### src/rtl/fsm_arb_pkg.sv
// rtl/fsm_arb_pkg.sv - shared state type and default sizes for the FSM input arbiter
package fsm_arb_pkg;

    typedef enum logic [1:0] {
        ST_IDLE    = 2'd0,
        ST_LOAD    = 2'd1,
        ST_WAIT    = 2'd2,
        ST_RELEASE = 2'd3
    } arb_state_t;

    localparam int ARB_NREQ    = 4;
    localparam int ARB_DW      = 8;
    localparam int ARB_TIMEOUT = 255;

endpackage

### src/rtl/fsm_input_arbiter_rr_pick.sv
// rtl/fsm_input_arbiter_rr_pick.sv - combinational round-robin picker (doubled vector + priority encoder)
module rr_pick #(
    parameter int NREQ = 4,
    parameter int IW   = 2
) (
    input  logic [NREQ-1:0] req,
    input  logic [IW-1:0]   ptr,
    output logic            any,
    output logic [IW-1:0]   idx
);

    logic [2*NREQ-1:0] dbl;
    logic [NREQ-1:0]   rot;
    int                sum;

    // Rotating the doubled vector puts the requester at ptr in bit 0, so the lowest set bit wins.
    always_comb begin
        dbl = {req, req};
        rot = NREQ'(dbl >> ptr);
        any = |req;
        idx = '0;
        sum = 0;
        for (int k = NREQ - 1; k >= 0; k--) begin
            if (rot[k]) begin
                sum = int'(ptr) + k;
                if (sum >= NREQ) sum = sum - NREQ;
                idx = IW'(sum);
            end
        end
    end

endmodule

### src/rtl/fsm_input_arbiter.sv
// rtl/fsm_input_arbiter.sv - round-robin arbiter feeding the FSM input byte; FSM_ARB_TIMEOUT_EN enables the WAIT timeout
module fsm_input_arbiter
    import fsm_arb_pkg::*;
#(
    parameter int NREQ    = ARB_NREQ,
    parameter int DW      = ARB_DW,
    parameter int TIMEOUT = ARB_TIMEOUT
) (
    input  logic                     clk,
    input  logic                     rst,
    input  logic [NREQ-1:0]          req_valid,
    input  logic [NREQ*DW-1:0]       req_data,
    output logic [NREQ-1:0]          req_ready,
    output logic [DW-1:0]            fsm_in,
    output logic                     fsm_load,
    input  logic                     fsm_done,
    output logic [$clog2(NREQ)-1:0]  grant_id,
    output logic                     busy,
    output logic                     timeout_err
);

    localparam int IW = $clog2(NREQ);

    if (NREQ < 2 || NREQ > 8 || TIMEOUT < 1 || TIMEOUT > 255) begin : g_bad_cfg
        $error("fsm_input_arbiter: NREQ must be 2..8 and TIMEOUT 1..255");
    end

    arb_state_t     state;
    logic [IW-1:0]  ptr;
    logic           any;
    logic [IW-1:0]  sel;

    rr_pick #(.NREQ(NREQ), .IW(IW)) u_pick (
        .req (req_valid),
        .ptr (ptr),
        .any (any),
        .idx (sel)
    );

    // Acceptance is combinational so the requester can drop valid on the next edge.
    always_comb begin
        req_ready = '0;
        if (!rst && state == ST_IDLE && any) req_ready[sel] = 1'b1;
    end

`ifdef FSM_ARB_TIMEOUT_EN
    logic [7:0] cnt;
    logic       to_pulse;

    assign timeout_err = to_pulse;
`else
    assign timeout_err = 1'b0;
`endif

    always_ff @(posedge clk) begin
        if (rst) begin
            state    <= ST_IDLE;
            ptr      <= '0;
            fsm_in   <= '0;
            grant_id <= '0;
            fsm_load <= 1'b0;
            busy     <= 1'b0;
`ifdef FSM_ARB_TIMEOUT_EN
            cnt      <= '0;
            to_pulse <= 1'b0;
`endif
        end else begin
            fsm_load <= 1'b0;
`ifdef FSM_ARB_TIMEOUT_EN
            to_pulse <= 1'b0;
`endif
            case (state)
                ST_IDLE: begin
                    if (any) begin
                        fsm_in   <= req_data[int'(sel)*DW +: DW];
                        grant_id <= sel;
                        fsm_load <= 1'b1;
                        busy     <= 1'b1;
                        state    <= ST_LOAD;
                    end
                end
                ST_LOAD: begin
`ifdef FSM_ARB_TIMEOUT_EN
                    cnt   <= '0;
`endif
                    state <= ST_WAIT;
                end
                ST_WAIT: begin
                    // Done is tested first so it beats a coinciding timeout.
                    if (fsm_done) begin
                        state <= ST_RELEASE;
                    end
`ifdef FSM_ARB_TIMEOUT_EN
                    else begin
                        cnt <= cnt + 8'd1;
                        if (cnt + 8'd1 == 8'(TIMEOUT)) begin
                            to_pulse <= 1'b1;
                            state    <= ST_RELEASE;
                        end
                    end
`endif
                end
                ST_RELEASE: begin
                    ptr   <= (grant_id == IW'(NREQ - 1)) ? '0 : grant_id + 1'b1;
                    busy  <= 1'b0;
                    state <= ST_IDLE;
                end
                default: state <= ST_IDLE;
            endcase
        end
    end

endmodule

### config.mk
export PLATFORM = ihp-sg13g2
export DESIGN_NAME = fsm_input_arbiter
export DESIGN_NICKNAME = d
export VERILOG_FILES = /design/src/rtl/fsm_arb_pkg.sv /design/src/rtl/fsm_input_arbiter_rr_pick.sv /design/src/rtl/fsm_input_arbiter.sv
export SDC_FILE = /design/constraint.sdc
export NUM_CORES = 1
export LEC_CHECK = 0
export ABC_AREA = 1
export BUFFER_PORTS_ARGS = -buffer_cell sg13g2_buf_4
export CAP_MARGIN = 15
export CORE_MARGIN = 30
export CORE_UTILIZATION = 49
export CTS_CLUSTER_SIZE = 4
export DETAILED_ROUTE_END_ITERATION = 8
export PLACE_DENSITY = 0.81
export SYNTH_ARGS = -nofsm -noshare
export SYNTH_HDL_FRONTEND = slang
export SYNTH_HIERARCHICAL = 1
export SYNTH_SLANG_ARGS = --single-unit
### constraint.sdc
create_clock -name clk -period 1.5 [get_ports clk]
set_input_delay 0.3 -clock clk [delete_from_list [all_inputs] [get_ports clk]]
set_output_delay 0.3 -clock clk [all_outputs]
set_load 0.05 [all_outputs]
==> qor.csv, run 1 <==
metric,value,unit
gp_congestion,0.605,
die_x,125,um
portBuffers,54,
coreArea,4160,sq um
die_h,125,um
required,1.20,ns
path_max_fanout,6,
hold_buffers,0,
areaGrowthSynthToFinish,55.2,%
totalWireLength,6390,um
diodes,0,
crit_chain,inv_8 -> nand2_2 -> nand2_2 -> inv_2 -> nor2_2 -> nor2_2 -> a21oi_2 -> nand2b_2 -> nor2_2 -> nor2b_2 -> buf_8,
dieArea,15700,sq um
detail-route-antenna-nets,0,
critical_path_buf_inv_count,3,
clk_latency,0.19,ns
drv_fanout,0,
grt_max_degree,9,
maxCapViolCount,0,
first_iter_violations,120,
drt_pass1_iterations,4,
violations,negative setup slack,
wl_per_cell,24.7,um
yosys_warnings,4,
worstPathArrival,1.32,ns
period_minus_slack,1.62,ns
cts_tree,built,
cp-start-kind,flop,
grt_remaining_overflow,0,
cts.sinks,16,
worst_pin_slew,0.164,ns
finalSetupViolCount,4,
fin_crit_sh,108,%
syn-instance-count,169,
synthDistinctLibCells,26,
place_ws,-0.0988,ns
synth-main-ff-cell,dfrbpq_1,
seq_area_frac_synth,37.3,%
antenna_found_initial,0,
cp_common_cell,nor2_2,
tns,-0.401,ns
wl_metal3,3030,um
final_cell_mix,"50 x buf_4, 26 x nand3_1, 20 x nor2_1, 19 x nand2_2, 19 x buf_1",
grt_pass1_vias,1319,
critPathTopFamily,simple AND/OR/NAND/NOR gates,
finalNonFillerCells,259,
start_util,50.4,%
power.density,425,nW/um^2
taps,0,
max_freq,0.618,GHz
routed-via-count,1357,
critPathKind,reg -> out,
max_stage_delay,0.27,ns
syn_area,2100,sq um
grt_usage,5.51,%
ioPinCount,56,
wl_metal4,186,um
min_path_type,in -> reg,
fin_nets,300,
cp-end-kind,output pin,
mostFrequentLayoutCell,buf_4,
p_leak,84.0,nW
htree_num_levels,2,
ys_seq_elements,16,
drc,0,
syn_area_per_cell,12.4,sq um
slowest_stage,dfrbpq_2,
finalWorstSetupSlack,-0.117,ns
slew_violations,0,
metal2Wirelength,3170,um
ir_drop,4.01,mV
cts-root-buf,buf_2,
status,"finished, violations left",
rows,17,
rsz0062_at_grt,true,
drive_gt1_share,37.8,%
slew_headroom,93.4,%
skew,0.00867,ns
hold_viol,0,
viasPerCell,5.24,
place_hpwl,5340,um
grt_first_pass_wirelength,9180,um
clockBufferDepth,2,
cts_buffers,5,
placed_cells,247,
clk_pin_slew,0.05,ns
-- path summary, 6_finish.rpt --
path / cells past startpoint / slack, ns / endpoint / start
setup / recovery: 11 / -0.12 / req_ready[0] / ptr[0]
hold / removal: 2 / 0.26 / state[1] / rst
setup reg to reg: 15 / 0.05 / fsm_in[2] / ptr[0]
hold reg to reg: 2 / 0.32 / busy / busy
-- final cells by class --
cell class	count	area, sq um
tie cells	17	123
flip-flops and latches	16	787
fillers	192	905
repair buffers	76	1000
clock buffers	5	45.4
inverters	18	120
multi-input cells	127	1180
-- where the power goes --
| part | internal (mW) | total [mW] | switching [mW] |
|---|---|---|---|
| Combinational | 0.227 | 0.542 | 0.315 |
| Sequential | 0.651 | 0.680 | 0.0286 |
| Clock | 0.0660 | 0.163 | 0.0975 |
| Total | 0.944 | 1.39 | 0.441 |
-- stage by stage --
step           hold WS (ns)  total power [mW]  instance area (sq um)  util (%)
2_1_floorplan         0.312             0.992                   2220         -
3_3_place_gp          0.293              1.18                   3050      73.3
3_5_place_dp          0.311              1.20                   3050      73.3
4_1_cts               0.254              1.38                   3210      77.0
5_1_grt               0.235              1.45                   3260      78.3
6_report              0.259              1.39                   3260      78.3
-- synthesized netlist by cell type (2+ instances only) --
cell type	count	area share, %
nand3_1	26	11
buf_4	2	1.4
nand4_1	2	1.0
buf_2	2	0.86
nor2_2	3	1.6
a21oi_1	10	4.3
nand2_1	27	9.3
nor2b_1	7	3.0
nor2_1	23	8.0
inv_1	15	3.9
nand2_2	6	3.1
dfrbpq_1	16	37
o21ai_1	17	7.3
-- worst reg2reg max path, stage by stage (launching register included) --
cell and delay (ns):
dfrbpq_2 0.27, inv_8 0.05, nand2_2 0.04, nand2_2 0.06, inv_2 0.04, nor2_2 0.04, nor2_2 0.07, a21oi_2 0.06
nand2b_2 0.16, inv_1 0.08, buf_1 0.17, nor2_1 0.09, nand2_1 0.05, nand3_1 0.07, nor2b_1 0.07, nor2b_1 0.04
-- cells by family after synthesis --
logic type | share of synthesized area [%]
DFF | 37.3
xor gates and xnor gates | 1.38
AOI/OAI and AO/OA | 11.7
and+or+nand+nor | 39.6
buffers and inverters | 9.33
other | 0.691
-- registers in the layout (all words and copies together), names as in the netlist --
register  count
busy          1
ptr           2
fsm_load      1
grant_id      2
state         2
fsm_in        8
-- layer usage --
metal   vias to the layer above  part of all wire, %  track usage, %
Metal5                        -                    0               0
Metal4                        0                  2.9               0
Metal3                       36                   47            9.24
Metal2                      597                   50            13.2
Metal1                      724                    -               -
-- timing repair --
| action | in CTS | in global routing |
|---|---|---|
| cloned | 0 | 0 |
| gates resized for setup | 14 | 11 |
| setup endpoints to repair | 12 | 12 |
| setup buffers | 5 | 2 |
| pin swaps | 4 | 6 |
Power figures use the tool's default switching activity.
==> run 2, diff against run 1 <==
--- a/config.mk
+++ b/config.mk
@@ -7,12 +7,12 @@
 export LEC_CHECK = 0
 export ABC_AREA = 1
 export BUFFER_PORTS_ARGS = -buffer_cell sg13g2_buf_4
-export CAP_MARGIN = 15
+export CAP_MARGIN = 10
 export CORE_MARGIN = 30
 export CORE_UTILIZATION = 49
 export CTS_CLUSTER_SIZE = 4
 export DETAILED_ROUTE_END_ITERATION = 8
-export PLACE_DENSITY = 0.81
+export PLACE_DENSITY_LB_ADDON = 0.25
 export SYNTH_ARGS = -nofsm -noshare
 export SYNTH_HDL_FRONTEND = slang
 export SYNTH_HIERARCHICAL = 1
==> run 2 against run 1 <==
- the flow still finishes with violations (negative setup slack)
- worst hold slack improved by 0.0074 ns
- setup slack got worse by 0.022 ns
- power decreased by 0.34%
- largest power group unchanged
- final cell count decreased by 0.77%
- global-route usage about the same
- combinational power about the same
- sequential power about the same
==> qor.csv, run 2 (synthesized netlist as in run 1, its figures left out) <==
metric,value,unit,change
critPathTopFamily,simple AND/OR/NAND/NOR gates,,unchanged
hold_viol,0,,unchanged
status,"finished, violations left",,unchanged
drc,0,,unchanged
mostFrequentLayoutCell,buf_4,,unchanged
cts-root-buf,buf_2,,unchanged
clk_latency,0.18,ns,was 0.19 ns
antenna_found_initial,0,,unchanged
cts_buffers,5,,unchanged
die_x,125,um,unchanged
path_max_fanout,6,,unchanged
coreArea,4160,sq um,unchanged
rows,17,,unchanged
finalNonFillerCells,257,,was 259
critPathKind,reg -> out,,unchanged
total_power,1.38,mW,was 1.39 mW
cts_tree,built,,unchanged
slew_violations,0,,unchanged
drive_gt1_share,38.9,%,was 37.8%
dieArea,15700,sq um,unchanged
finalSetupViolCount,4,,unchanged
rsz0062_at_grt,true,,unchanged
wl_per_cell,24.2,um,was 24.7 um
power.density,424,nW/um^2,was 425 nW/um^2
min_path_type,in -> reg,,unchanged
crit_chain,inv_8 -> nand2_2 -> nand2_2 -> inv_2 -> nor2_2 -> nor2_2 -> nand4_1 -> nand2b_2 -> buf_1 -> nand2_2 -> nor2_2 -> buf_8,,was inv_8 -> nand2_2 -> nand2_2 -> inv_2 -> nor2_2 -> nor2_2 -> a21oi_2 -> nand2b_2 -> nor2_2 -> nor2b_2 -> buf_8
cts.sinks,16,,unchanged
totalWireLength,6210,um,was 6390 um
diodes,0,,unchanged
start_util,50.4,%,unchanged
cp-start-kind,flop,,unchanged
grt_usage,5.46,%,was 5.51%
required,1.20,ns,about the same
postLayoutCoreUtil,78.2,%,was 78.3%
cp-end-kind,output pin,,unchanged
routed-via-count,1369,,was 1357
portBuffers,54,,unchanged
grt_pass1_vias,1372,,was 1319
ioPinCount,56,,unchanged
skew,0.00440,ns,was 0.00867 ns
drt_pass1_iterations,4,,unchanged
taps,0,,unchanged
max_freq,0.610,GHz,was 0.618 GHz
slew_headroom,93.5,%,was 93.4%
grt_max_degree,9,,unchanged
viasPerCell,5.33,,was 5.24
slowest_stage,dfrbpq_2,,unchanged
htree_num_levels,2,,unchanged
place_hpwl,5180,um,was 5340 um
grt_remaining_overflow,0,,unchanged
clk_pin_slew,0.05,ns,about the same
violations,negative setup slack,,unchanged
areaGrowthSynthToFinish,55.1,%,was 55.2%
detail-route-antenna-nets,0,,unchanged
finalWorstSetupSlack,-0.139,ns,was -0.117 ns
drv_fanout,0,,unchanged
fin_crit_sh,109,%,was 108%
maxCapViolCount,0,,unchanged
grt_first_pass_wirelength,9280,um,was 9180 um
gp_congestion,0.586,,was 0.605
final_cell_mix,"51 x buf_4, 26 x nand3_1, 19 x nor2_1, 17 x nand2_2, 17 x o21ai_1",,"was 50 x buf_4, 26 x nand3_1, 20 x nor2_1, 19 x nand2_2, 19 x buf_1"
worstPathArrival,1.34,ns,was 1.32 ns
period_minus_slack,1.64,ns,was 1.62 ns
regMostFlops,fsm_in,,unchanged
worst_pin_slew,0.163,ns,was 0.164 ns
largest_reg_flops,8,,unchanged
fin_nets,298,,was 300
p_leak,87.0,nW,was 84.0 nW
die_h,125,um,unchanged
clockBufferDepth,2,,unchanged
critical_path_buf_inv_count,4,,was 3
first_iter_violations,50,,was 120
ir_drop,1.81,mV,was 4.01 mV
placed_cells,248,,was 247
hold_buffers,0,,unchanged
max_stage_delay,0.26,ns,was 0.27 ns
-- run 2: changes by cell type in the layout (fill, tap and decap cells not counted), moves of 2 or more --
cell,before,now
nand2_2,19,17
buf_1,19,14
buf_2,7,9
nand2_1,14,16
-- run 2: worst paths after layout --
check / from / end / slack (ns) / cells after the start
worst max register to register: ptr[0] / fsm_in[2] / 0.05 / 15
worst max-delay path: ptr[0] / req_ready[3] / -0.14 / 12
worst min-delay path: rst / state[1] / 0.27 / 2
worst min register to register: busy / busy / 0.31 / 2
-- run 2: metrics by stage --
step | hold WS (ns) | instance area (sq um) | setup slack [ns] | setup TNS, ns
floorplan | 0.312 | 2220 | -0.00120 | -0.00120
global placement | 0.296 | 3040 | -0.0250 | -0.0779
detailed placement | 0.297 | 3040 | -0.0925 | -0.746
CTS | 0.252 | 3160 | -0.106 | -0.404
global route | 0.246 | 3260 | -0.265 | -1.49
finish | 0.266 | 3260 | -0.139 | -0.519
-- run 2: where the power goes --
part           internal, mW  switching (mW)  total, mW
sequential            0.652          0.0289      0.681
combinational         0.230           0.314      0.544
clock                0.0659          0.0896      0.156
-- run 2: layout make-up --
class | instances | area (sq um)
sequential | 16 | 787
inverter | 18 | 118
fill | 183 | 909
multi-input combinational | 127 | 1180
tie | 17 | 123
clock buffer | 5 | 45.4
timing repair buffer | 74 | 996
-- run 2: timing repair --
item / 4_1_cts / 5_1_grt
pin swaps: 3 / 8
resized for setup: 7 / 24
endpoints found under the setup margin: 12 / 12
setup buffers: 5 / 3
-- run 2: metal layers --
metal	wire [um]	up-vias	track usage [%]
Metal5	0	-	0
Metal4	245	0	0.0293
Metal3	2570	32	8.27
Metal2	3390	617	14.2
Metal1	-	720	-
==> run 3, diff against run 2 <==
--- a/config.mk
+++ b/config.mk
@@ -6,6 +6,7 @@
 export NUM_CORES = 1
 export LEC_CHECK = 0
 export ABC_AREA = 1
+export ABC_CLOCK_PERIOD_IN_PS = 1500
 export BUFFER_PORTS_ARGS = -buffer_cell sg13g2_buf_4
 export CAP_MARGIN = 10
 export CORE_MARGIN = 30
@@ -13,6 +14,7 @@
 export CTS_CLUSTER_SIZE = 4
 export DETAILED_ROUTE_END_ITERATION = 8
 export PLACE_DENSITY_LB_ADDON = 0.25
+export SETUP_SLACK_MARGIN = 0.4
 export SYNTH_ARGS = -nofsm -noshare
 export SYNTH_HDL_FRONTEND = slang
 export SYNTH_HIERARCHICAL = 1
==> run 3 against run 2 <==
- the run still ends with negative setup slack unresolved
- via count rose by 3.5%
- sequential share of layout area fell by 1.1 points
- power rose by 7.3%
- maximum frequency fell by 0.41%
- non-clock buffer count rose by 4
- clock power rose by 19%
- largest power group unchanged
- highest routed layer unchanged
==> qor.csv, run 3 (synthesized netlist as in run 1, its figures left out) <==
metric,value,unit,change
status,"finished, violations left",,unchanged
violations,negative setup slack,,unchanged
power.density,434,nW/um^2,was 424 nW/um^2
worst_pin_slew,0.177,ns,was 0.163 ns
start_util,50.4,%,unchanged
fin_nets,302,,was 298
total_power,1.48,mW,was 1.38 mW
hold_buffers,0,,unchanged
multi_input_area,1220,sq um,was 1180 sq um
slew_headroom,93.0,%,was 93.5%
clockBufferDepth,2,,unchanged
worstPathArrival,1.35,ns,was 1.34 ns
finalWorstSetupSlack,-0.145,ns,was -0.139 ns
rr_worst_depth,15,,unchanged
viasPerCell,5.37,,was 5.33
regMostFlops,fsm_in,,unchanged
htree_num_levels,2,,unchanged
die_x,125,um,unchanged
seqCellArea,787,sq um,unchanged
r2r_slack,-0.08,ns,was 0.05 ns
cp-start-kind,flop,,unchanged
use_metal4,0.176,%,was 0.0293%
dieArea,15700,sq um,unchanged
critPathKind,reg -> out,,unchanged
finalNonFillerCells,264,,was 257
drc,0,,unchanged
postLayoutCoreUtil,81.9,%,was 78.2%
grt_pass1_vias,1373,,was 1372
coreArea,4160,sq um,unchanged
cp-end-kind,output pin,,unchanged
max_stage_delay,0.27,ns,was 0.26 ns
grt_usage,5.56,%,was 5.46%
routed-via-count,1417,,was 1369
portBuffers,54,,unchanged
rsz0062_at_grt,true,,unchanged
cts_buffers,5,,unchanged
p_leak,77.5,nW,was 87.0 nW
ir_drop,4.29,mV,was 1.81 mV
grt_use_metal3,7.98,%,was 8.27%
placed_cells,246,,was 248
wl_per_cell,25.1,um,was 24.2 um
crit_chain,inv_8 -> nand2_2 -> nand2_2 -> inv_2 -> nor2_2 -> nor2_2 -> a21oi_1 -> nand2b_2 -> inv_2 -> nand2_2 -> nor2_2 -> buf_8,,was inv_8 -> nand2_2 -> nand2_2 -> inv_2 -> nor2_2 -> nor2_2 -> nand4_1 -> nand2b_2 -> buf_1 -> nand2_2 -> nor2_2 -> buf_8
gr-usage-metal2,15.0,%,was 14.2%
cp-endpoint,req_ready[2],,was req_ready[3]
design_area,3410,sq um,was 3260 sq um
first_iter_violations,123,,was 50
largest_reg_flops,8,,unchanged
slew_violations,0,,unchanged
drt_pass1_iterations,4,,unchanged
ioPinCount,56,,unchanged
nFillCells,183,,unchanged
grt_max_degree,9,,unchanged
post_dp_cell_area,3060,sq um,was 3040 sq um
slowest_stage,dfrbpq_2,,unchanged
areaGrowthSynthToFinish,62.4,%,was 55.1%
max_freq,0.608,GHz,was 0.610 GHz
fin_crit_sh,110,%,was 109%
mostFrequentLayoutCell,buf_4,,unchanged
drive_gt1_share,43.6,%,was 38.9%
startpoint,ptr[0],,unchanged
cts.sinks,16,,unchanged
rows,17,,unchanged
r2r-start,ptr[0],,unchanged
grt_first_pass_wirelength,9580,um,was 9280 um
grt_remaining_overflow,0,,unchanged
clk_pin_slew,0.05,ns,about the same
taps,0,,unchanged
place_hpwl,5190,um,was 5180 um
antenna_found_initial,0,,unchanged
grt-busiest-layer,Metal2,,unchanged
diodes,0,,unchanged
gp_congestion,0.578,,was 0.586
final_cell_mix,"51 x buf_4, 26 x nand3_1, 23 x nand2_2, 18 x buf_1, 17 x o21ai_1",,"was 51 x buf_4, 26 x nand3_1, 19 x nor2_1, 17 x nand2_2, 17 x o21ai_1"
path_max_fanout,6,,unchanged
reg2reg_to,fsm_in[7],,was fsm_in[2]
drv_fanout,0,,unchanged
cts-root-buf,buf_2,,unchanged
required,1.20,ns,about the same
maxCapViolCount,0,,unchanged
hold_viol,0,,unchanged
skew,0.00932,ns,was 0.00440 ns
min_path_type,in -> reg,,unchanged
die_h,125,um,unchanged
place_ws,-0.0629,ns,was -0.0925 ns
finalSetupViolCount,8,,was 4
detail-route-antenna-nets,0,,unchanged
totalWireLength,6630,um,was 6210 um
clk_latency,0.18,ns,about the same
period_minus_slack,1.65,ns,was 1.64 ns
cts_tree,built,,unchanged
==> run 3: cell type report <==
type / instances / area share, %
clock buffers: 8 / 1.97
repair buffers: 78 / 31.9
tie cells: 17 / 3.62
multi-input cells: 127 / 35.8
flip-flops and latches: 16 / 23.1
inverters: 18 / 3.57
==> run 3: how the worst min path moves through the flow <==
stage / slack [ns] / cells after the start / startpoint / end
after CTS: 0.27 / 2 / rst / state[1]
after global routing: 0.26 / 2 / rst / state[1]
after floorplan: 0.31 / 2 / state[1] / state[0]
after global placement: 0.30 / 2 / busy / busy
final: 0.27 / 2 / rst / state[1]
after detailed placement: 0.31 / 2 / busy / busy
==> run 3: metal layers <==
| layer | wire length, um | part of all wire, % |
|---|---|---|
| Metal5 | 0 | 0 |
| Metal4 | 197 | 3.0 |
| Metal2 | 3800 | 57 |
| Metal3 | 2630 | 40 |
==> run 3: per-stage QoR <==
step / setup TNS, ns / hold WS [ns]
floorplan: 0 / 0.312
global placement: -0.00242 / 0.297
detailed placement: -0.450 / 0.310
CTS: -0.363 / 0.267
global route: -1.82 / 0.256
finish: -0.591 / 0.275
==> run 3: timing repair <==
item	in CTS	in global routing
gates resized for setup	17	23
setup endpoints to repair	14	14
pin swaps	6	12
setup buffers	5	5
==> run 3: where the power goes <==
| group | internal [mW] | switching [mW] |
|---|---|---|
| logic | 0.270 | 0.345 |
| registers | 0.651 | 0.0298 |
| clock network | 0.0883 | 0.0976 |
| total | 1.01 | 0.472 |
==> run 3: critical path, delay by kind of cell, from the launching register on <==
kind | cells | cell delay [ns]
simple gates | 7 | 0.54
flops | 1 | 0.27
buf+inv | 4 | 0.27
compound gates | 1 | 0.08
